This run uses the IHP SG13G2 PDK with a modified .lib file. The gates' delay, capacitance and power values were changed, so the results differ from those of the original IHP SG13G2. The other PDK files (.lef, .gds, wire RC) are unchanged.

## config.mk

```make
export PLATFORM = ihp-sg13g2
export DESIGN_NAME = sort_ctrl
export DESIGN_NICKNAME = d
export VERILOG_FILES = /design/src/rtl/sort_ctrl_pkg.sv /design/src/rtl/sort_ctrl_sync_fifo.sv /design/src/rtl/sort_ctrl.sv
export SDC_FILE = /design/constraint.sdc
export NUM_CORES = 1
export LEC_CHECK = 0
export ABC_AREA = 0
export ABC_CLOCK_PERIOD_IN_PS = 1150
export BUFFER_PORTS_ARGS = -buffer_cell sg13g2_buf_2
export CORE_MARGIN = 25
export CORE_UTILIZATION = 41
export CTS_CLUSTER_DIAMETER = 30
export DETAILED_ROUTE_END_ITERATION = 16
export GPL_TIMING_DRIVEN = 1
export LIB_FILES = /design/modified/sg13g2_stdcell_typ_1p20V_25C.lib
export SETUP_SLACK_MARGIN = 0.05
export SLEW_MARGIN = 30
export SYNTH_ARGS = -nofsm -noshare
export SYNTH_HDL_FRONTEND = slang
export SYNTH_HIERARCHICAL = 1
export SYNTH_SLANG_ARGS = --single-unit
```

## constraint.sdc

```tcl
create_clock -name clk -period 1.15 [get_ports clk]
set_input_delay 0.23 -clock clk [delete_from_list [all_inputs] [get_ports clk]]
set_output_delay 0.23 -clock clk [all_outputs]
set_load 0.02 [all_outputs]
```

## src/rtl/sort_ctrl_pkg.sv

```systemverilog
// Shared word/batch sizing, controller state encodings and counter-width helper
// for sort_ctrl and the bubble_sort core it sequences.
package sort_ctrl_pkg;

    localparam int DATA_WIDTH_DEF = 8;
    localparam int NUM_DATA_DEF   = 8;

    localparam logic [2:0] ST_IDLE  = 3'd0;
    localparam logic [2:0] ST_LOAD  = 3'd1;
    localparam logic [2:0] ST_SORT  = 3'd2;
    localparam logic [2:0] ST_DRAIN = 3'd3;
    localparam logic [2:0] ST_FLUSH = 3'd4;

    typedef enum logic [2:0] {
        S_IDLE  = ST_IDLE,
        S_LOAD  = ST_LOAD,
        S_SORT  = ST_SORT,
        S_DRAIN = ST_DRAIN,
        S_FLUSH = ST_FLUSH
    } state_e;

    // One spare bit so a counter can reach the batch size without wrapping.
    function automatic int cnt_width(input int n);
        return $clog2(n) + 1;
    endfunction

endpackage

```

## src/rtl/sort_ctrl_sync_fifo.sv

```systemverilog
// Single-clock FIFO with a registered head word; a word pushed in cycle t is
// presented on head_o in cycle t+1. head_o reads zero while empty.
module sync_fifo #(
    parameter int DATA_WIDTH = 8,
    parameter int DEPTH      = 8
) (
    input  logic                  clk,
    input  logic                  rst_n,
    input  logic                  push_i,
    input  logic [DATA_WIDTH-1:0] push_data_i,
    input  logic                  pop_i,
    output logic                  full_o,
    output logic                  empty_o,
    output logic [DATA_WIDTH-1:0] head_o
);

    localparam int AW = (DEPTH > 1) ? $clog2(DEPTH) : 1;
    localparam int CW = $clog2(DEPTH) + 1;

    logic [DATA_WIDTH-1:0] mem_q [DEPTH];
    logic [AW-1:0]         wptr_q, wptr_d;
    logic [AW-1:0]         rptr_q, rptr_d;
    logic [CW-1:0]         cnt_q, cnt_d;
    logic [DATA_WIDTH-1:0] head_q, head_d;
    logic                  do_push, do_pop;

    function automatic logic [AW-1:0] ptr_inc(input logic [AW-1:0] p);
        return (p == AW'(DEPTH - 1)) ? '0 : p + AW'(1);
    endfunction

    assign full_o  = (cnt_q == CW'(DEPTH));
    assign empty_o = (cnt_q == '0);
    assign do_push = push_i && !full_o;
    assign do_pop  = pop_i && !empty_o;
    assign head_o  = head_q;

    always_comb begin
        wptr_d = wptr_q;
        rptr_d = rptr_q;
        cnt_d  = cnt_q;
        head_d = head_q;
        if (do_push) wptr_d = ptr_inc(wptr_q);
        if (do_pop)  rptr_d = ptr_inc(rptr_q);
        case ({do_push, do_pop})
            2'b10:   cnt_d = cnt_q + CW'(1);
            2'b01:   cnt_d = cnt_q - CW'(1);
            default: cnt_d = cnt_q;
        endcase
        // The head register must track the word behind the current head; a
        // word pushed this cycle is not yet in mem_q, so bypass it.
        if (do_pop) begin
            if (cnt_q == CW'(1)) head_d = do_push ? push_data_i : '0;
            else                 head_d = mem_q[ptr_inc(rptr_q)];
        end else if (do_push && empty_o) begin
            head_d = push_data_i;
        end
    end

    always_ff @(posedge clk) begin
        if (do_push) mem_q[wptr_q] <= push_data_i;
    end

    always_ff @(posedge clk or negedge rst_n) begin
        if (!rst_n) begin
            wptr_q <= '0;
            rptr_q <= '0;
            cnt_q  <= '0;
            head_q <= '0;
        end else begin
            wptr_q <= wptr_d;
            rptr_q <= rptr_d;
            cnt_q  <= cnt_d;
            head_q <= head_d;
        end
    end

endmodule

```

## src/rtl/sort_ctrl.sv

```systemverilog
// Batch controller for the bubble_sort core: streams NUM_DATA words in, runs
// the sort, captures the sorter's burst into a FIFO and replays it with last.
//
// state | meaning
// IDLE  | one-cycle sorter reset, counters cleared
// LOAD  | accept words from the input stream and write them into the sorter
// SORT  | hold the sorter's compute enable until it reports done
// DRAIN | capture the non-stallable output burst into the FIFO
// FLUSH | wait for the final word to leave the output stream
module sort_ctrl
    import sort_ctrl_pkg::*;
#(
    parameter int DATA_WIDTH = DATA_WIDTH_DEF,
    parameter int NUM_DATA   = NUM_DATA_DEF
) (
    input  logic                  clk,
    input  logic                  rst_n,
    input  logic                  in_valid,
    output logic                  in_ready,
    input  logic [DATA_WIDTH-1:0] in_data,
    output logic                  out_valid,
    input  logic                  out_ready,
    output logic [DATA_WIDTH-1:0] out_data,
    output logic                  out_last,
    output logic                  srt_rst,
    output logic                  srt_wr_en,
    output logic [DATA_WIDTH-1:0] srt_datain,
    output logic                  srt_rd_en,
    input  logic                  srt_done,
    input  logic [DATA_WIDTH-1:0] srt_dataout
);

    localparam int            CW       = cnt_width(NUM_DATA);
    localparam logic [CW-1:0] LAST_IDX = CW'(NUM_DATA - 1);

    state_e                state_q, state_d;
    logic [CW-1:0]         wcnt_q, wcnt_d;
    logic [CW-1:0]         ocnt_q, ocnt_d;
    logic                  fifo_push, fifo_pop, fifo_full, fifo_empty;
    logic [DATA_WIDTH-1:0] fifo_head;

    sync_fifo #(
        .DATA_WIDTH (DATA_WIDTH),
        .DEPTH      (NUM_DATA)
    ) u_fifo (
        .clk         (clk),
        .rst_n       (rst_n),
        .push_i      (fifo_push),
        .push_data_i (srt_dataout),
        .pop_i       (fifo_pop),
        .full_o      (fifo_full),
        .empty_o     (fifo_empty),
        .head_o      (fifo_head)
    );

    // The FIFO feeds the output stream in every state so replay overlaps DRAIN.
    assign out_valid  = !fifo_empty;
    assign out_data   = fifo_head;
    assign out_last   = out_valid && (ocnt_q == LAST_IDX);
    assign fifo_pop   = out_valid && out_ready;
    assign srt_datain = in_data;

    always_comb begin
        state_d   = state_q;
        wcnt_d    = wcnt_q;
        ocnt_d    = fifo_pop ? ocnt_q + CW'(1) : ocnt_q;
        in_ready  = 1'b0;
        srt_wr_en = 1'b0;
        srt_rd_en = 1'b0;
        srt_rst   = 1'b0;
        fifo_push = 1'b0;
        case (state_q)
            S_IDLE: begin
                srt_rst = 1'b1;
                wcnt_d  = '0;
                ocnt_d  = '0;
                state_d = S_LOAD;
            end
            S_LOAD: begin
                in_ready  = 1'b1;
                srt_wr_en = in_valid;
                if (in_valid) begin
                    wcnt_d = wcnt_q + CW'(1);
                    if (wcnt_q == LAST_IDX) state_d = S_SORT;
                end
            end
            S_SORT: begin
                srt_rd_en = !srt_done;
                if (srt_done) begin
                    wcnt_d  = '0;
                    state_d = S_DRAIN;
                end
            end
            S_DRAIN: begin
                // Depth equals the batch size, so full never gates a real push.
                fifo_push = !fifo_full;
                wcnt_d    = wcnt_q + CW'(1);
                if (wcnt_q == LAST_IDX) state_d = S_FLUSH;
            end
            S_FLUSH: begin
                if (fifo_pop && out_last) state_d = S_IDLE;
            end
            default: state_d = S_IDLE;
        endcase
    end

    always_ff @(posedge clk or negedge rst_n) begin
        if (!rst_n) begin
            state_q <= S_IDLE;
            wcnt_q  <= '0;
            ocnt_q  <= '0;
        end else begin
            state_q <= state_d;
            wcnt_q  <= wcnt_d;
            ocnt_q  <= ocnt_d;
        end
    end

endmodule

```

## ihp-sg13g2_excerpts/config.mk

```make
# Some lines of ihp-sg13g2/config.mk
# A value set with ?= is a default, which the design's own settings replace.
export DONT_USE_CELLS += \
sg13g2_lgcp_1 \
sg13g2_sighold \
sg13g2_slgcp_1 \
sg13g2_dfrbp_2
export IO_PLACER_V ?= Metal2
export IO_PLACER_H ?= Metal3
export MIN_ROUTING_LAYER    ?= Metal2
export MAX_ROUTING_LAYER    ?= Metal5
```

## ihp-sg13g2_excerpts/tech.lef

```lef
# Some lines of ihp-sg13g2/lef/sg13g2_tech.lef
LAYER Metal1
  TYPE ROUTING ;
  DIRECTION HORIZONTAL ;
  PITCH 0.42 ;
  WIDTH 0.16 ;
END Metal1
LAYER Metal2
  TYPE ROUTING ;
  DIRECTION VERTICAL ;
  PITCH 0.48 ;
  WIDTH 0.20 ;
END Metal2
LAYER Metal3
  TYPE ROUTING ;
  DIRECTION HORIZONTAL ;
  PITCH 0.42 ;
  WIDTH 0.20 ;
END Metal3
LAYER Metal4
  TYPE ROUTING ;
  DIRECTION VERTICAL ;
  PITCH 0.48 ;
  WIDTH 0.20 ;
END Metal4
LAYER Metal5
  TYPE ROUTING ;
  DIRECTION HORIZONTAL ;
  PITCH 0.42 ;
  WIDTH 0.20 ;
END Metal5
# Some lines of ihp-sg13g2/lef/sg13g2_stdcell.lef
SITE CoreSite
  CLASS CORE ;
  SIZE 0.48 BY 3.78 ;
END CoreSite
```

## ihp-sg13g2_excerpts/setRC.tcl

```tcl
# Some lines of ihp-sg13g2/setRC.tcl
# kohm/um and pF/um, for estimates until the routed wires are extracted.
set_layer_rc -layer Metal2 -resistance 2.53519E-03 -capacitance 1.69121E-04
set_layer_rc -layer Metal3 -resistance 1.54329E-03 -capacitance 1.82832E-04
set_layer_rc -layer Metal4 -resistance 6.31424E-04 -capacitance 1.66454E-04
set_layer_rc -layer Metal5 -resistance 6.84051E-04 -capacitance 8.57431E-05
set_wire_rc -signal -resistance 2.07259E-03 -capacitance 1.73072E-04
set_wire_rc -clock -resistance 2.48603E-03 -capacitance 1.44812E-04
```

## ihp-sg13g2_excerpts/modified/cells.lib

```liberty
/* Modified .lib (not the original IHP SG13G2 values) */
/* An excerpt, not the whole library; the values are the modified ones that the flow read. Cells:
   for some kinds of gate, the type with the most instances after synthesis (run 1). Some cells of
   the worst setup path after synthesis (run 1) are included. Some of that path's arcs have their
   delay table, with only the index points near the path's slews and loads. Of an arc's conditions,
   only those that set its delay on the path are kept. The other tables are samples, cut to their
   first index points. Other cells, attributes and tables are omitted. */
/* /design/modified/sg13g2_stdcell_typ_1p20V_25C.lib (modified) */
library (sg13g2_stdcell_typ_1p20V_25C) {
  delay_model : table_lookup;
  capacitive_load_unit (1,pf);
  leakage_power_unit : "1pW";
  time_unit : "1ns";
  voltage_unit : "1V";
  nom_voltage : 1.2;
  power_lut_template (POWER_7x7ds1) {
    variable_1 : input_transition_time;
    variable_2 : total_output_net_capacitance;
  }
  lu_table_template (TIMING_DELAY_7x7ds1) {
    variable_1 : input_net_transition;
    variable_2 : total_output_net_capacitance;
  }
  power_lut_template (passive_POWER_7x1ds1) {
    variable_1 : input_transition_time;
  }
  cell (sg13g2_a21o_1) {
    area : 12.7008;
    pin (X) {
      direction : "output";
      function : "((A1*A2)+B1)";
      timing () {
        related_pin : "B1";
        timing_sense : positive_unate;
        timing_type : combinational;
        when : "(A1 * !A2)";
        cell_fall (TIMING_DELAY_7x7ds1) {
          index_1 ("0.0186, 0.0966");
          index_2 ("0.001, 0.0234, 0.039");
          values ( \
            "0.0910416, 0.156301, 0.192608", \
            "0.123776, 0.18941, 0.226039" \
          );
        }
      }
    }
    pin (A1) {
      direction : "input";
      capacitance : 0.0032611;
    }
    pin (A2) {
      direction : "input";
      capacitance : 0.00336881;
    }
    pin (B1) {
      direction : "input";
      capacitance : 0.00315796;
    }
  }
  cell (sg13g2_a21oi_1) {
    area : 9.072;
    cell_leakage_power : 194.611;
    pin (Y) {
      direction : "output";
      function : "!((A1*A2)+B1)";
    }
    pin (A1) {
      direction : "input";
      capacitance : 0.0036167;
    }
    pin (A2) {
      direction : "input";
      capacitance : 0.00365939;
    }
    pin (B1) {
      direction : "input";
      capacitance : 0.00345395;
    }
  }
  cell (sg13g2_and2_1) {
    area : 9.072;
    cell_leakage_power : 389.436;
    pin (X) {
      direction : "output";
      function : "(A*B)";
      timing () {
        related_pin : "B";
        timing_sense : positive_unate;
        timing_type : combinational;
        cell_fall (TIMING_DELAY_7x7ds1) {
          index_1 ("0.0186, 0.0966");
          index_2 ("0.001, 0.0234, 0.039");
          values ( \
            "0.0559148, 0.107348, 0.139246", \
            "0.088603, 0.141065, 0.173095" \
          );
        }
      }
    }
    pin (A) {
      direction : "input";
      capacitance : 0.0030765;
    }
    pin (B) {
      direction : "input";
      capacitance : 0.00306871;
    }
  }
  cell (sg13g2_buf_1) {
    area : 7.2576;
    cell_leakage_power : 154.444;
    pin (X) {
      direction : "output";
      function : "A";
    }
    pin (A) {
      direction : "input";
      capacitance : 0.00251236;
    }
  }
  cell (sg13g2_buf_4) {
    area : 14.5152;
    pin (X) {
      direction : "output";
      function : "A";
      timing () {
        related_pin : "A";
        timing_sense : positive_unate;
        timing_type : combinational;
        cell_fall (TIMING_DELAY_7x7ds1) {
          index_1 ("0.0186, 0.0966");
          index_2 ("0.001, 0.0936, 0.156");
          values ( \
            "0.0493312, 0.10005, 0.128027", \
            "0.0788776, 0.130393, 0.158494" \
          );
        }
      }
    }
    pin (A) {
      direction : "input";
      capacitance : 0.00410939;
    }
  }
  cell (sg13g2_dfrbpq_1) {
    area : 48.9888;
    cell_leakage_power : 1194.61;
    pin (Q) {
      direction : "output";
      function : "IQ";
      timing () {
        related_pin : "CLK";
        timing_sense : non_unate;
        timing_type : rising_edge;
        cell_rise (TIMING_DELAY_7x7ds1) {
          index_1 ("0.0186, 0.0966, 0.174");
          index_2 ("0.001, 0.0234");
          values ( \
            "0.090661, 0.128502", \
            "0.112452, 0.150627", \
            "0.12734, 0.165445" \
          );
        }
      }
    }
    pin (CLK) {
      direction : "input";
      capacitance : 0.00304665;
      internal_power () {
        rise_power (passive_POWER_7x1ds1) {
          index_1 ("0.0186, 0.0966, 0.174");
          values ( \
            "0.0141399, 0.0136454, 0.0136792" \
          );
        }
      }
    }
    pin (D) {
      direction : "input";
      capacitance : 0.00156158;
    }
    pin (RESET_B) {
      direction : "input";
      capacitance : 0.00559533;
    }
    ff (IQ,IQN) {
      clear : "RESET_B'";
      clocked_on : "CLK";
      next_state : "D";
    }
  }
  cell (sg13g2_inv_1) {
    area : 5.4432;
    cell_leakage_power : 139.237;
    pin (Y) {
      direction : "output";
      function : "!(A)";
      timing () {
        related_pin : "A";
        timing_sense : negative_unate;
        timing_type : combinational;
        cell_fall (TIMING_DELAY_7x7ds1) {
          index_1 ("0.0966, 0.174, 0.3294");
          index_2 ("0.001, 0.0234");
          values ( \
            "0.0297632, 0.0883875", \
            "0.0378051, 0.113921", \
            "0.0479761, 0.15213" \
          );
        }
      }
    }
    pin (A) {
      direction : "input";
      capacitance : 0.00329757;
    }
  }
  cell (sg13g2_mux2_1) {
    area : 18.144;
    cell_leakage_power : 335.021;
    pin (X) {
      direction : "output";
      function : "(!S*A0)+(S*A1)";
      timing () {
        related_pin : "S";
        timing_sense : negative_unate;
        timing_type : combinational;
        when : "(A0 * !A1)";
        cell_fall (TIMING_DELAY_7x7ds1) {
          index_1 ("0.174, 0.3294, 0.6408");
          index_2 ("0.001, 0.0234");
          values ( \
            "0.125623, 0.168449", \
            "0.145458, 0.188346", \
            "0.174471, 0.217374" \
          );
        }
      }
      internal_power () {
        related_pin : "S";
        rise_power (POWER_7x7ds1) {
          index_1 ("0.0186, 0.0966");
          index_2 ("0.001, 0.0234");
          values ( \
            "0.0146136, 0.0152264", \
            "0.0144665, 0.0150482" \
          );
        }
      }
    }
    pin (A0) {
      direction : "input";
      capacitance : 0.00328105;
    }
    pin (A1) {
      direction : "input";
      capacitance : 0.00340384;
    }
    pin (S) {
      direction : "input";
      capacitance : 0.00595937;
    }
  }
  cell (sg13g2_nand3_1) {
    area : 9.072;
    cell_leakage_power : 160.42;
    pin (Y) {
      direction : "output";
      function : "!(A*B*C)";
      timing () {
        related_pin : "A";
        timing_sense : negative_unate;
        timing_type : combinational;
        cell_rise (TIMING_DELAY_7x7ds1) {
          index_1 ("0.0186, 0.0966, 0.174");
          index_2 ("0.001, 0.0234, 0.039");
          values ( \
            "0.0148588, 0.0518446, 0.0769231", \
            "0.0285906, 0.0767734, 0.102658", \
            "0.0354046, 0.0965833, 0.125451" \
          );
        }
      }
      internal_power () {
        related_pin : "C";
        rise_power (POWER_7x7ds1) {
          index_1 ("0.0186, 0.0966, 0.174");
          index_2 ("0.001, 0.0234, 0.039");
          values ( \
            "0.00277076, 0.0027848, 0.00273813", \
            "0.00252063, 0.0026591, 0.00265227", \
            "0.00259119, 0.00259265, 0.0026301" \
          );
        }
      }
    }
    pin (A) {
      direction : "input";
      capacitance : 0.0037149;
    }
    pin (B) {
      direction : "input";
      capacitance : 0.00388224;
    }
    pin (C) {
      direction : "input";
      capacitance : 0.00384313;
    }
  }
  cell (sg13g2_nor2_1) {
    area : 7.2576;
    cell_leakage_power : 142.628;
    pin (Y) {
      direction : "output";
      function : "!(A+B)";
    }
    pin (A) {
      direction : "input";
      capacitance : 0.00328393;
    }
    pin (B) {
      direction : "input";
      capacitance : 0.00315258;
    }
  }
  cell (sg13g2_nor3_1) {
    area : 9.072;
    pin (Y) {
      direction : "output";
      function : "!(A+B+C)";
      timing () {
        related_pin : "B";
        timing_sense : negative_unate;
        timing_type : combinational;
        cell_rise (TIMING_DELAY_7x7ds1) {
          index_1 ("0.0186, 0.0966, 0.174");
          index_2 ("0.001, 0.0234, 0.039");
          values ( \
            "0.047077, 0.178309, 0.268573", \
            "0.0636787, 0.19727, 0.287777", \
            "0.0741992, 0.214588, 0.305148" \
          );
        }
      }
    }
    pin (A) {
      direction : "input";
      capacitance : 0.00325186;
    }
    pin (B) {
      direction : "input";
      capacitance : 0.00326404;
    }
    pin (C) {
      direction : "input";
      capacitance : 0.00313066;
    }
  }
  cell (sg13g2_o21ai_1) {
    area : 9.072;
    cell_leakage_power : 198.825;
    pin (Y) {
      direction : "output";
      function : "!((A1+A2)*B1)";
      timing () {
        related_pin : "A1";
        timing_sense : negative_unate;
        timing_type : combinational;
        cell_rise (TIMING_DELAY_7x7ds1) {
          index_1 ("0.0186, 0.0966");
          index_2 ("0.001, 0.0234, 0.039");
          values ( \
            "0.0414417, 0.138649, 0.20521", \
            "0.0591159, 0.15874, 0.225477" \
          );
        }
      }
    }
    pin (A1) {
      direction : "input";
      capacitance : 0.00421444;
    }
    pin (A2) {
      direction : "input";
      capacitance : 0.00417575;
    }
    pin (B1) {
      direction : "input";
      capacitance : 0.00401204;
    }
  }
  cell (sg13g2_or2_2) {
    area : 10.8864;
    cell_leakage_power : 309.339;
    pin (X) {
      direction : "output";
      function : "(A+B)";
      timing () {
        related_pin : "A";
        timing_sense : positive_unate;
        timing_type : combinational;
        cell_rise (TIMING_DELAY_7x7ds1) {
          index_1 ("0.0186, 0.0966");
          index_2 ("0.001, 0.0468, 0.078");
          values ( \
            "0.0486015, 0.100877, 0.132744", \
            "0.0789291, 0.131765, 0.16362" \
          );
        }
      }
    }
    pin (A) {
      direction : "input";
      capacitance : 0.00240697;
    }
    pin (B) {
      direction : "input";
      capacitance : 0.00223796;
    }
  }
  cell (sg13g2_tiehi) {
    area : 7.2576;
    cell_leakage_power : 153.875;
    pin (L_HI) {
      direction : "output";
      function : "1";
    }
  }
  cell (sg13g2_xnor2_1) {
    area : 14.5152;
    cell_leakage_power : 549.243;
    pin (Y) {
      direction : "output";
      function : "!(A^B)";
      timing () {
        related_pin : "A";
        timing_sense : non_unate;
        timing_type : combinational;
        cell_rise (TIMING_DELAY_7x7ds1) {
          index_1 ("0.0186, 0.0966");
          index_2 ("0.001, 0.0234, 0.039");
          values ( \
            "0.0397092, 0.136083, 0.201733", \
            "0.0598146, 0.159566, 0.225482" \
          );
        }
      }
    }
    pin (A) {
      direction : "input";
      capacitance : 0.00708346;
    }
    pin (B) {
      direction : "input";
      capacitance : 0.00641127;
    }
  }
}
```

(results with the modified .lib)
* Word-level counts from Yosys, hierarchy flattened
Memory sizes are Yosys's and may differ from the RTL's.
Index checks and enable logic that the tools add are counted.
** Storage, ports and cells
- Memory bits (writable) :: 64
- Memories :: 1
- Word-level logic and storage cells :: 73
- Flip-flop bits (word level) :: 29
** Cells by class
- $add $sub $neg :: 6
- Multiplexer cells :: 25
- Reductions and logical operators :: 17
- Equality and inequality tests :: 17
** Memory list
- u_fifo.mem_q :: depth 8, bits a word 8, rd ports 1, clocked after Yosys merged registers in 0, wr ports 1, line sort_ctrl_sync_fifo.sv:20 : logic [DATA_WIDTH-1:0] mem_q [DEPTH];
** Operators by type and width (number)
- $mux 8 :: 4
- $mux 3 :: 7
- $mux 4 :: 4
- $pmux 4 s4 :: 1
- $pmux 3 s5 :: 1
- $add 4x1->4 const B :: 3
- $ne 2x2->1 const B :: 5
- $eq 3x3->1 const B :: 3
- $eq 4x3->1 const B :: 2
- $pmux 4 s2 :: 1
- $mux 1 :: 7
- $add 3x1->3 const B :: 2
- $eq 3x2->1 const B :: 2
- $logic_and 1x1->1 :: 6
- $reduce_bool 2->1 :: 3
- $reduce_and 5->1 :: 1
- $eq 4x1->1 const B :: 1
- $eq 4x4->1 const B :: 1
- $logic_not 4->1 :: 1
- $reduce_bool 4->1 :: 1
- $sub 4x1->4 const B :: 1
- $eq 3x1->1 const B :: 1
- $logic_not 1->1 :: 3
- $logic_not 3->1 :: 1
- 3 further kinds :: 3

* Logic depth before layout (Yosys ltp)
Gate-level depths: netlist (run 1).
- Word-level depth :: 7
- Gate-level depth with buffers :: 9
- Depth with buffers taken out :: 7

* Modules after synthesis
Netlist (run 1), hierarchy kept.
** By module, submodules not included
- sync_fifo :: instances 1, area an instance 7179.5 µm², cells each 305, sequential area each 4017.1 µm²
- sort_ctrl :: instances 1, area an instance 1132.1 µm², cells each 75, sequential area each 538.9 µm²

* Worst setup path after synthesis (run 1)
OpenSTA, ideal clock, no wires.
- Path type :: reg2reg
- Start :: register u_fifo.cnt_q[1]
- End :: memory u_fifo.mem_q[0][0]
- Cell stages (with the launch flop) :: 10
- Library setup time :: 0.069 ns
- Buffers on the path :: 2
- Slack :: 0.060 ns
- Arrival :: 1.021 ns
- Path through :: dfrbpq_1 buf_8 nor3_2 and2_1 nor3_1 inv_1 a21o_1 buf_4 nor4_2 mux2_1
** Between the ends
- Word-level cells in the longest chain between the ends :: 6
** Ends and longest elaborated chain
- from (decl) :: line sort_ctrl_sync_fifo.sv:23 : logic [CW-1:0] cnt_q, cnt_d;
- from (signal assigned) :: line sort_ctrl_sync_fifo.sv:72 : cnt_q <= cnt_d;
- $eq 4x4->1 :: line sort_ctrl_sync_fifo.sv:31 : assign full_o = (cnt_q == CW'(DEPTH));
- net fifo_full :: line sort_ctrl.sv:39 : logic fifo_push, fifo_pop, fifo_full, fifo_empty;
- $logic_not 1->1 :: line sort_ctrl.sv:96 : fifo_push = !fifo_full;
- $mux 1 :: line sort_ctrl.sv:72 : case (state_q)
- net fifo_push :: line sort_ctrl.sv:39
- $logic_and 1x1->1 :: line sort_ctrl_sync_fifo.sv:33 : assign do_push = push_i && !full_o;
- $mux 1 :: line sort_ctrl_sync_fifo.sv:60 : if (do_push) mem_q[wptr_q] <= push_data_i;
- $mux 1 (not written as such) :: line sort_ctrl_sync_fifo.sv:60
- to (decl) :: line sort_ctrl_sync_fifo.sv:20
The timed path passes the listed nets, and every way through them passes these cells.

* Worst setup path in the final report (run 1)
- Start :: register u_fifo.cnt_q[2]
- End :: memory u_fifo.mem_q[7][6]
Same word-level chain as after synthesis.

* Cells and area after synthesis (run 1), for the excerpt's cell types
** Instances and area
- dfrbpq_1 :: number 93, total area 4556.0 µm²
- mux2_1 :: number 72, total area 1306.4 µm²
- nand3_1 :: number 33, total area 299.4 µm²
- buf_1 :: number 22, total area 159.7 µm²
- nor2_1 :: number 14, total area 101.6 µm²
- inv_1 :: number 13, total area 70.8 µm²
- xnor2_1 :: number 10, total area 145.2 µm²
- nor3_1 :: number 10, total area 90.7 µm²
- a21oi_1 :: number 7, total area 63.5 µm²
- and2_1 :: number 6, total area 54.4 µm²
- o21ai_1 :: number 6, total area 54.4 µm²
- a21o_1 :: number 4, total area 50.8 µm²
- or2_2 :: number 2, total area 21.8 µm²
- buf_4 :: number 1, total area 14.5 µm²
- tiehi :: number 1, total area 7.3 µm²
- other types (17) :: number 86, total area 1315.4 µm²
- all cells :: number 380, total area 8311.7 µm²

* Cell delays on the worst setup path before layout (run 1)
OpenSTA, ideal clock, no wires.
** Start of the path
- Path type :: reg2reg
- Launch clock arrival :: 0.0000 ns
** Arc by arc
- dfrbpq_1 :: pins CLK->Q, edges rise->rise, slew at the input 0.0000 ns, fanout 1, load 0.0097 pF, cell delay 0.1001 ns, output arrival 0.1001 ns
- buf_8 :: pins A->X, edges rise->rise, slew at the input 0.0292 ns, fanout 9, load 0.0363 pF, cell delay 0.0592 ns, output arrival 0.1592 ns
- nor3_2 :: pins B->Y, edges rise->fall, slew at the input 0.0252 ns, fanout 3, load 0.0099 pF, cell delay 0.0257 ns, output arrival 0.1849 ns
- and2_1 :: pins B->X, edges fall->fall, slew at the input 0.0260 ns, fanout 1, load 0.0033 pF, cell delay 0.0643 ns, output arrival 0.2492 ns
- nor3_1 :: pins B->Y, edges fall->rise, slew at the input 0.0202 ns, fanout 6, load 0.0196 pF, cell delay 0.1568 ns, output arrival 0.4059 ns
- inv_1 :: pins A->Y, edges rise->fall, slew at the input 0.1842 ns, fanout 2, load 0.0064 pF, cell delay 0.0574 ns, output arrival 0.4633 ns
- a21o_1 :: pins B1->X, edges fall->fall, slew at the input 0.0413 ns, fanout 1, load 0.0039 pF, cell delay 0.1091 ns, output arrival 0.5724 ns
- buf_4 :: pins A->X, edges fall->fall, slew at the input 0.0308 ns, fanout 6, load 0.0365 pF, cell delay 0.0735 ns, output arrival 0.6459 ns
- nor4_2 :: pins D->Y, edges fall->rise, slew at the input 0.0336 ns, fanout 8, load 0.0481 pF, cell delay 0.2327 ns, output arrival 0.8786 ns
- mux2_1 :: pins S->X, edges rise->fall, slew at the input 0.3000 ns, fanout 1, load 0.0016 pF, cell delay 0.1428 ns, output arrival 1.0214 ns
** End of the path
- Arrival :: 1.0214 ns
- Data required time :: 1.0815 ns
- Slack :: 0.0600 ns

(results with the modified .lib)
==> impl_results.md, run 1 <==
- Status: finished with violations
- Failing checks: max-fanout violations
- Setup crit end kind: register
- Mapped Cells: 380
- Clock Latency Late Sink: 0.24 ns
- Site Rows: 37
- RR Endpoint: u_fifo/mem_q[7][6]
- First-pass GRT wire length: 21600 um
- Max Slew Vio Count: 0
- Post-synth top cells: dfrbpq_1 (93), mux2_1 (72), nand3_1 (33)
- Fin. Hold Viols: 0
- Layout area overhead: 19.2%
- Crit-path cells: nor3_2 -> and2_1 -> nor3_1 -> buf_2 -> nand2_1 -> a21oi_2 -> nand3_1 -> buf_1 -> mux2_1
- Clock slew at reported path FFs: 0.02 ns
- Dpl ws: 0.0466 ns
- TritonCTS Buffers: 17
- Maximum clock rate: 1.00 GHz
- Seq/Total Area, Yosys: 0.548
- Max-fanout violation count: 1
- Hold Buf Count CTS: 0
- CP required: 1.32 ns
- Slowest-stage cell, CP: a21oi_2
- Synth Flop Type: dfrbpq_1
- Drt via density: 6.11
- Crit path largest cell delay: 0.15 ns
- Synth warn: 4
- Max-Cap Viols: 0
- PwrDens: 1850 nW/um^2
- Slew margin rel.: 0.888
- WP data arrival: 1.17 ns
- Initial antenna violation count: 0
- Least-Margin Pin Slew: 0.281 ns
- CP Launch Type: register
- Root buffer cell: buf_8
- Clk sinks: 93
- Clock Path Buffers: 2
- Antenna diodes: 0
- Min-delay worst type: in2reg
- Grt ovf: 0
- FF+latch count, synth: 93
- Final Wtd Congestion: 0.493
- Instance count on the critical path: 9
- FILL cells: 1095
- Mapped cell area: 8310 um^2
- Total Die Area: 37000 um^2
- First-pass iteration count of the detailed router: 4
- Via count: 3060
- Setup violators final: 0
- Synth area leaders: dfrbpq_1 (55%), mux2_1 (16%), mux4_1 (6.4%)
- Die Ht: 192 um
- Worst R2R Path Depth: 9
- Share of the synthesized area in the top cell type: 0.548
- Hold EP: u_fifo/mem_q[3][3]
- R2R setup slack: 0.15 ns
- Violation count after the first detailed-route iteration: 80
- TNS Setup: 0 ns
- TritonCTS clock tree: done
- Worst path bufs/invs: 2
- Tcrit/Tclk final: 0.868
- Hold Slack: 0.130 ns
- Hold path start: srt_dataout[3]
- Mapped Avg Cell Area: 21.9 um^2
- Vias in the first global route: 3282
- IO Port Bufs: 26
- RR Startpoint: u_fifo/cnt_q[2]
- Tap cells: 0
- Family with the most delay on the worst path: simple AND/OR/NAND/NOR gates
- Minimum clock period: 0.998 ns
- Share of cells above drive strength 1: 0.146
- Total track usage: 0.0518
- Leak: 1710 nW
- Core area: 19800 um^2
- Clock skew: 0.0197 ns
- Initial Util: 0.420
- H-tree Lvls: 4
- Fin nets: 521
- WL/cell: 27.7 um
- Hold path depth: 2
- Post-synth top area cell: dfrbpq_1
- Remaining DRCs: 0
- Ports: 43
- Post-Route WL: 13900 um
- Post-synth cell types: 32
- Setup Crit Path Kind: reg2reg
- RSZ-0062 raised after global routing: yes
- Max Fanout on Critical Path: 5
- Largest net degree at the start of global routing: 17
- Final worst slack: 0.152 ns
- Antenna viol nets, final: 0
- Post-DP HPWL: 10400 um
- Die width: 192 um
- Most common cell in the netlist: dfrbpq_1
- Worst vdd ir: 21300 uV
[report_power, final]
group	total [W]	switching (W)	internal, W
Clock	0.00403	0.00106	0.00298
Combinational	0.00521	0.00193	0.00328
Sequential	0.00909	0.000771	0.00832
Total	0.0183	0.00376	0.0146
[cell usage in the layout (no fill, tap or decap), types with 2 or more instances in the layout]
| cell type | synthesis | layout |
|---|---|---|
| o21ai_1 | 6 | 6 |
| nand4_1 | 9 | 9 |
| tiehi | 1 | 64 |
| mux4_1 | 14 | 14 |
| or2_2 | 2 | 2 |
| dfrbpq_1 | 93 | 93 |
| nand3_1 | 33 | 33 |
| buf_1 | 22 | 31 |
| nor4_2 | 5 | 5 |
| a21oi_1 | 7 | 6 |
| mux2_1 | 72 | 72 |
| a221oi_1 | 2 | 2 |
| xor2_1 | 4 | 4 |
| nand2b_1 | 4 | 4 |
| nor2b_1 | 8 | 7 |
| a22oi_1 | 2 | 2 |
| inv_1 | 13 | 16 |
| buf_2 | 11 | 33 |
| nand2_1 | 20 | 20 |
| buf_4 | 1 | 9 |
| nor2_1 | 14 | 14 |
| nor3_2 | 1 | 2 |
| buf_16 | 0 | 16 |
| a21o_1 | 4 | 3 |
| nor3_1 | 10 | 9 |
| and2_1 | 6 | 6 |
| xnor2_1 | 10 | 10 |
[repair_timing]
action                     CTS  global route
setup endpoints to repair    9            63
cloned                       0             0
setup buffers                0             4
gates resized for setup      2            20
[how the worst max path moves through the flow]
stage | from | slack (ns) | end
global route | u_fifo/cnt_q[2] | 0.04 | u_fifo/mem_q[4][0]
floorplan | u_fifo/cnt_q[1] | 0.06 | u_fifo/mem_q[0][0]
detailed placement | u_fifo/cnt_q[2] | 0.05 | u_fifo/mem_q[5][0]
CTS | u_fifo/cnt_q[2] | 0.08 | u_fifo/mem_q[4][3]
finish | u_fifo/cnt_q[2] | 0.15 | u_fifo/mem_q[7][6]
global placement | u_fifo/cnt_q[2] | 0.09 | u_fifo/mem_q[5][2]
[sequential cells by signal, summed over array words and instances (netlist names)]
| register | count |
|---|---|
| u_fifo/head_o | 8 |
| u_fifo/wptr_q | 3 |
| u_fifo/cnt_q | 4 |
| state_q | 3 |
| u_fifo/mem_q | 64 |
| u_fifo/rptr_q | 3 |
| wcnt_q | 4 |
| ocnt_q | 4 |
[cell families (layout without fill, tap and decap cells)]
family / count (synthesis) / count (layout) / synth area share
AOI/OAI and AO/OA: 21 / 21 / 0.0264
buffers and inverters: 48 / 106 / 0.0443
other: 1 / 64 / 0.000873
muxes: 87 / 87 / 0.224
and+or+nand+nor: 116 / 116 / 0.132
xor gates and xnor gates: 14 / 14 / 0.0244
DFF: 93 / 93 / 0.548
[metal layers]
metal | track usage | wire length (um) | up-vias
Metal4 | 0.000365 | 167 | 0
Metal1 | - | - | 1612
Metal2 | 0.126 | 7330 | 1417
Metal5 | 0 | 0 | -
Metal3 | 0.0857 | 6370 | 31
[worst reg2reg max path, delay by kind of cell (launching register included)]
| family | cells | stage delay [ns] |
|---|---|---|
| and+or+nand+nor | 5 | 0.33 |
| buffers and inverters | 2 | 0.21 |
| AOI/OAI and AO/OA | 1 | 0.15 |
| DFF | 1 | 0.13 |
| muxes | 1 | 0.10 |
[per-stage QoR]
stage	util	std cells	power, W	instance area [um^2]
final	0.500	501	0.0183	9910
after global routing	0.500	501	0.0190	9910
after CTS	0.495	497	0.0183	9810
after detailed placement	0.456	477	0.0142	9040
after global placement	0.456	477	0.0141	9040
after floorplan	-	443	0.0132	8770
[layout make-up]
| class | count | area, um^2 | area share |
|---|---|---|---|
| Timing Repair Buffer | 73 | 655 | 0.0661 |
| Sequential cell | 93 | 4560 | 0.460 |
| Clock buffer | 17 | 749 | 0.0756 |
| Clock inverter | 3 | 16.3 | 0.00165 |
| Multi-Input combinational cell | 238 | 3400 | 0.343 |
| Inverter | 13 | 70.8 | 0.00714 |
| Tie cell | 64 | 464 | 0.0469 |
Note: power is estimated with default switching activity, not from simulation.
==> inputs of run 2 (changes only) <==
--- a/config.mk
+++ b/config.mk
@@ -6,13 +6,13 @@
 export NUM_CORES = 1
 export LEC_CHECK = 0
 export ABC_AREA = 0
-export ABC_CLOCK_PERIOD_IN_PS = 1150
+export ABC_CLOCK_PERIOD_IN_PS = 1200
 export BUFFER_PORTS_ARGS = -buffer_cell sg13g2_buf_2
 export CORE_MARGIN = 25
 export CORE_UTILIZATION = 41
 export CTS_CLUSTER_DIAMETER = 30
 export DETAILED_ROUTE_END_ITERATION = 16
-export GPL_TIMING_DRIVEN = 1
+export GPL_TIMING_DRIVEN = 0
 export LIB_FILES = /design/modified/sg13g2_stdcell_typ_1p20V_25C.lib
 export SETUP_SLACK_MARGIN = 0.05
 export SLEW_MARGIN = 30
==> constraint.sdc (replaced) <==
create_clock -name clk -period 1.2 [get_ports clk]
set_input_delay 0.24 -clock clk [delete_from_list [all_inputs] [get_ports clk]]
set_output_delay 0.24 -clock clk [all_outputs]
set_load 0.02 [all_outputs]
(results with the modified .lib)
==> run 2 against run 1 <==
  * The run still ends with max-fanout violations unresolved
  * Via count increased by 2.6%
  * Sequential power decreased by 5.5%
  * Global-route usage increased by 0.69 points
  * First-iteration DRC count increased by 130%
  * Total power decreased by 2.7%
  * Clock-buffer cell count unchanged
  * Critical path type unchanged
  * Critical endpoint is now u_fifo/mem_q[4][7]
==> impl_results.md, run 2 (synthesized netlist as in run 1, its figures left out) <==
- Commonest non-fill, non-tap cell in the layout: dfrbpq_1
- Post-Place Cell Area: 9180 um^2
- Min-delay worst type: in2reg
- Total track usage: 0.0587
- Die width: 192 um
- Total Die Area: 37000 um^2
- Antenna viol nets, final: 0
- Layout area overhead: 22.2%
- Fin. Hold Viols: 0
- First-pass GRT wire length: 24000 um
- Failing checks: max-fanout violations
- Share of cells above drive strength 1: 0.167
- Via count: 3140
- Maximum clock rate: 0.923 GHz
- Die Ht: 192 um
- Biggest register: u_fifo/mem_q
- CP required: 1.36 ns
- Initial antenna violation count: 0
- Clock skew: 0.00627 ns
- Max Slew Vio Count: 0
- Worst vdd ir: 47100 uV
- Violation count after the first detailed-route iteration: 187
- Post-DP HPWL: 11100 um
- Max-Cap Viols: 0
- Leak: 1670 nW
- Hold path depth: 2
- Core area: 19800 um^2
- Status: finished with violations
- TritonCTS clock tree: done
- Clock Path Buffers: 2
- Clock Latency Late Sink: 0.24 ns
- Max-fanout violation count: 1
- First-pass iteration count of the detailed router: 4
- Ports: 43
- TritonCTS Buffers: 17
- Tap cells: 0
- Post-Route WL: 15400 um
- H-tree Lvls: 4
- RSZ-0062 raised after global routing: no
- Grt ovf: 0
- Final worst slack: 0.117 ns
- Final Wtd Congestion: 0.535
- Worst R2R Path Depth: 11
- Vias in the first global route: 3406
- Fin nets: 542
- Initial Util: 0.420
- Antenna diodes: 0
- Setup Crit Path Kind: reg2reg
- Layout Cells excl Fill: 522
- Dpl ws: -0.366 ns
- WL/cell: 29.6 um
- PwrDens: 1760 nW/um^2
- Setup crit end kind: register
- Drt via density: 6.02
- Max reg flops: 64
- Post-Route Utilization: 0.513
- Hold Slack: 0.140 ns
- Largest net degree at the start of global routing: 17
- Most frequent cells in the layout: dfrbpq_1 (93), mux2_1 (72), tiehi (64)
- IO Port Bufs: 26
- Cells after DPL: 493
- Slew margin rel.: 0.872
- Remaining DRCs: 0
- WP data arrival: 1.25 ns
- Setup violators final: 0
- Least-Margin Pin Slew: 0.320 ns
- Tcrit/Tclk final: 0.902
- Site Rows: 37
- Max Fanout on Critical Path: 8
- CP Launch Type: register
- Clk sinks: 93
- Finished Cell Area: 10200 um^2
- Root buffer cell: buf_8
- Minimum clock period: 1.08 ns
- FILL cells: 1075
- Clock slew at reported path FFs: 0.02 ns
-- run 2: cell types whose count changed in the layout (fill, tap and decap cells not counted), sizes merged --
cell / previous run / this run
buf: 90 / 111
-- run 2: per-stage QoR --
| step | setup TNS [ns] | power (W) |
|---|---|---|
| floorplan | 0 | 0.0126 |
| global placement | -6.29 | 0.0135 |
| detailed placement | -16.59 | 0.0138 |
| CTS | 0 | 0.0178 |
| global route | 0 | 0.0185 |
| finish | 0 | 0.0178 |
-- run 2: cell type report --
class,instances,area [um^2],area share
Sequential cell,93,4560,0.449
Inverter,13,72.6,0.00715
Multi-Input combinational cell,238,3390,0.334
Clock buffer,17,749,0.0738
Buffer,35,310,0.0306
Timing Repair Buffer,59,593,0.0584
Tie cell,64,464,0.0457
Clock inverter,3,16.3,0.00161
-- run 2: timing repair --
| action | in CTS | in global routing |
|---|---|---|
| hold buffers | 0 | 0 |
| pin swaps | 6 | 2 |
| setup buffers | 9 | 0 |
| resized for setup | 7 | 15 |
| setup endpoints to repair | 76 | 46 |
-- run 2: worst max-delay path, cell delays in order (launching register included) --
cell	delay, ns
dfrbpq_1	0.11
buf_8	0.05
buf_8	0.06
nor3_2	0.03
and2_1	0.08
nor3_2	0.10
inv_2	0.04
a21o_1	0.12
buf_8	0.07
nor4_2	0.11
buf_4	0.12
mux2_1	0.11
-- run 2: layer usage --
layer   track usage  routed length [um]  vias up
Metal1            -                   -     1649
Metal2        0.148                8190     1437
Metal3       0.0932                7000       54
Metal4            0                 256        0
Metal5            0                   0        -
-- run 2: report_power, final --
part           switching (W)  total (W)  internal [W]
logic                0.00205    0.00539       0.00334
registers           0.000620    0.00859       0.00797
clock network        0.00100    0.00385       0.00285
total                0.00367     0.0178        0.0142
-- run 2: worst paths after layout --
path                             startpoint                 end  slack (ns)
setup / recovery            u_fifo/cnt_q[1]  u_fifo/mem_q[4][7]        0.12
hold / removal               srt_dataout[1]  u_fifo/mem_q[4][1]        0.14
setup reg to reg            u_fifo/cnt_q[1]  u_fifo/mem_q[4][7]        0.12
hold reg to reg            u_fifo/head_o[4]    u_fifo/head_o[4]        0.18
max in group asynchronous             rst_n           wcnt_q[2]        0.64
min in group asynchronous             rst_n           ocnt_q[1]        0.31
==> inputs of run 3 (changes only) <==
--- a/config.mk
+++ b/config.mk
@@ -7,7 +7,7 @@
 export LEC_CHECK = 0
 export ABC_AREA = 0
 export ABC_CLOCK_PERIOD_IN_PS = 1200
-export BUFFER_PORTS_ARGS = -buffer_cell sg13g2_buf_2
+export BUFFER_PORTS_ARGS = -buffer_cell sg13g2_buf_1
 export CORE_MARGIN = 25
 export CORE_UTILIZATION = 41
 export CTS_CLUSTER_DIAMETER = 30
(results with the modified .lib)
==> run 3 against run 2 <==
  * Die area stayed put
  * Maximum frequency up 0.80%
  * Worst setup slack gained 0.0086 ns
  * The flow still finishes with violations (max-fanout violations)
  * Largest power group unchanged
  * Core utilization is 0.11 points lower
  * Register-to-register slack barely moved
  * Via count up 3.8%
  * Critical path depth down 1
  * Clock power about the same
  * Global-route usage about the same
  * Hold slack improved by 0.0033 ns
  * Critical path type unchanged
  * Clock-buffer cell count stayed put
  * Sequential power about the same
==> impl_results.md, run 3 (synthesized netlist as in run 1, its figures left out) <==
- Remaining DRCs: 0
- Setup violators final: 0
- Minimum clock period: 1.07 ns
- Biggest register: u_fifo/mem_q
- H-tree Lvls: 4
- TritonCTS Buffers: 17
- Layout Cells excl Fill: 526
- Hold Slack: 0.143 ns
- Hold path depth: 2
- Die width: 192 um
- TritonCTS clock tree: done
- First-pass GRT wire length: 24000 um
- Fin nets: 546
- Clock slew at reported path FFs: 0.02 ns
- Post-Route WL: 15700 um
- FILL cells: 1074
- Tcrit/Tclk final: 0.895
- Drt via density: 6.19
- GRT Max-Usage Layer: Metal2
- Clock Power Share: 0.216
- Clock skew: 0.00168 ns
- Share of cells above drive strength 1: 0.118
- CP required: 1.37 ns
- Final Wtd Congestion: 0.531
- Max reg flops: 64
- Clock Latency Late Sink: 0.23 ns
- Setup Crit Path Kind: reg2reg
- Tap cells: 0
- Commonest non-fill, non-tap cell in the layout: dfrbpq_1
- Root buffer cell: buf_8
- Worst vdd ir: 17400 uV
- Finished Cell Area: 10100 um^2
- Initial Util: 0.420
- Clk sinks: 93
- Fin. Hold Viols: 0
- Seq pwr share: 0.482
- R2R setup slack: 0.13 ns
- Antenna viol nets, final: 0
- Comb power frac: 0.302
- Worst R2R Path Depth: 10
- Most frequent cells in the layout: dfrbpq_1 (92), mux2_1 (72), buf_1 (68)
- CP Launch Type: register
- Status: finished with violations
- WL/cell: 29.8 um
- Layout area overhead: 21.9%
- Max-Cap Viols: 0
- RSZ-0062 raised after global routing: no
- Total track usage: 0.0583
- RR Startpoint: u_fifo/cnt_q[3]
- WL Metal2: 8280 um
- Wire length on Metal4: 418 um
- Site Rows: 37
- Post-DP HPWL: 11200 um
- Metal3 Resource Use GR: 0.0934
- Antenna diodes: 0
- WP data arrival: 1.24 ns
- RR Endpoint: u_fifo/mem_q[4][5]
- Grt ovf: 0
- Sw Share: 0.208
- Leak: 1680 nW
- Violation count after the first detailed-route iteration: 179
- Core area: 19800 um^2
- WL Metal3: 6990 um
- Grt Metal4 use: 0
- Ports: 43
- IO Port Bufs: 26
- Max Slew Vio Count: 0
- Maximum clock rate: 0.931 GHz
- Clock Path Buffers: 2
- Die Ht: 192 um
- Largest net degree at the start of global routing: 17
- Hold path start: srt_dataout[2]
- Failing checks: max-fanout violations
- Max-fanout violation count: 1
- Post-Place Cell Area: 9130 um^2
- Initial antenna violation count: 0
- Max Fanout on Critical Path: 8
- Vias in the first global route: 3423
- First-pass iteration count of the detailed router: 4
- NetSw: 0.00372 W
- Cells after DPL: 493
- Dpl ws: -0.378 ns
- Hold EP: u_fifo/mem_q[4][2]
- Least-Margin Pin Slew: 0.342 ns
- Min-delay worst type: in2reg
- Setup crit end kind: register
- Via count: 3258
- Slew margin rel.: 0.863
- Final worst slack: 0.126 ns
- PwrDens: 1760 nW/um^2
- GR Layer Usage Metal2: 0.145
- Total Die Area: 37000 um^2
- Internal power: 0.0141 W
==> run 3: changes by cell type in the layout (fill, tap and decap cells not counted) <==
cell      change
and2_1        -1
buf_4         -1
and2_2        +1
buf_2        -26
buf_1        +31
dfrbpq_2      +1
dfrbpq_1      -1
==> run 3: per-stage QoR <==
stage                     TNS (ns)  total power, W  utilization
after floorplan                  0          0.0126            -
after global placement       -6.36          0.0135        0.452
after detailed placement    -16.75          0.0137        0.461
after CTS                        0          0.0178        0.507
after global routing             0          0.0185        0.512
final                            0          0.0179        0.512
==> run 3: worst max-delay path by stage <==
| stage | from | endpoint | slack [ns] | depth (start not counted) |
|---|---|---|---|---|
| after floorplan | u_fifo/cnt_q[1] | u_fifo/mem_q[0][0] | 0.11 | 9 |
| after global placement | u_fifo/cnt_q[1] | u_fifo/mem_q[2][6] | -0.22 | 9 |
| after detailed placement | u_fifo/cnt_q[1] | u_fifo/mem_q[2][0] | -0.38 | 10 |
| after CTS | u_fifo/rptr_q[1] | u_fifo/head_o[5] | 0.06 | 7 |
| after global routing | u_fifo/cnt_q[1] | u_fifo/mem_q[0][7] | 0.04 | 11 |
| final | u_fifo/cnt_q[3] | u_fifo/mem_q[4][5] | 0.13 | 10 |
==> run 3: metal layers <==
| layer | vias up | share of wire |
|---|---|---|
| Metal1 | 1656 | - |
| Metal5 | - | 0 |
| Metal3 | 71 | 0.45 |
| Metal4 | 0 | 0.027 |
| Metal2 | 1531 | 0.53 |
==> run 3: timing repair <==
| item | in CTS | in global routing |
|---|---|---|
| hold buffers | 0 | 0 |
| pin swaps | 6 | 3 |
| resized for setup | 7 | 16 |
| setup buffers | 9 | 4 |
| endpoints found under the setup margin | 76 | 75 |
| cloned | 0 | 0 |
==> run 3: final cells by class <==
| type | count | area [um^2] | share of cell area |
|---|---|---|---|
| Multi-Input combinational cell | 238 | 3390 | 0.335 |
| Timing Repair Buffer | 63 | 568 | 0.0560 |
| Inverter | 13 | 72.6 | 0.00716 |
| Sequential cell | 93 | 4560 | 0.450 |
| Clock buffer | 17 | 749 | 0.0739 |
| Tie cell | 64 | 464 | 0.0458 |
| Clock inverter | 3 | 16.3 | 0.00161 |
| Buffer | 35 | 310 | 0.0306 |
==> run 3: power groups by stage <==
stage                     Combinational (W)  Sequential [W]  Clock, W
after floorplan                     0.00410         0.00852         0
after global placement              0.00488         0.00858         0
after detailed placement            0.00510         0.00862         0
after CTS                           0.00526         0.00859   0.00391
after global routing                0.00575         0.00871   0.00401
final                               0.00539         0.00860   0.00386
==> run 3: worst max-delay path, stage by stage, from the launching register on <==
cell	delay, ns
dfrbpq_1	0.10
buf_2	0.06
buf_4	0.08
and2_2	0.09
nor3_2	0.11
inv_2	0.04
a21o_1	0.12
buf_8	0.07
nor4_2	0.11
buf_4	0.12
mux2_1	0.10
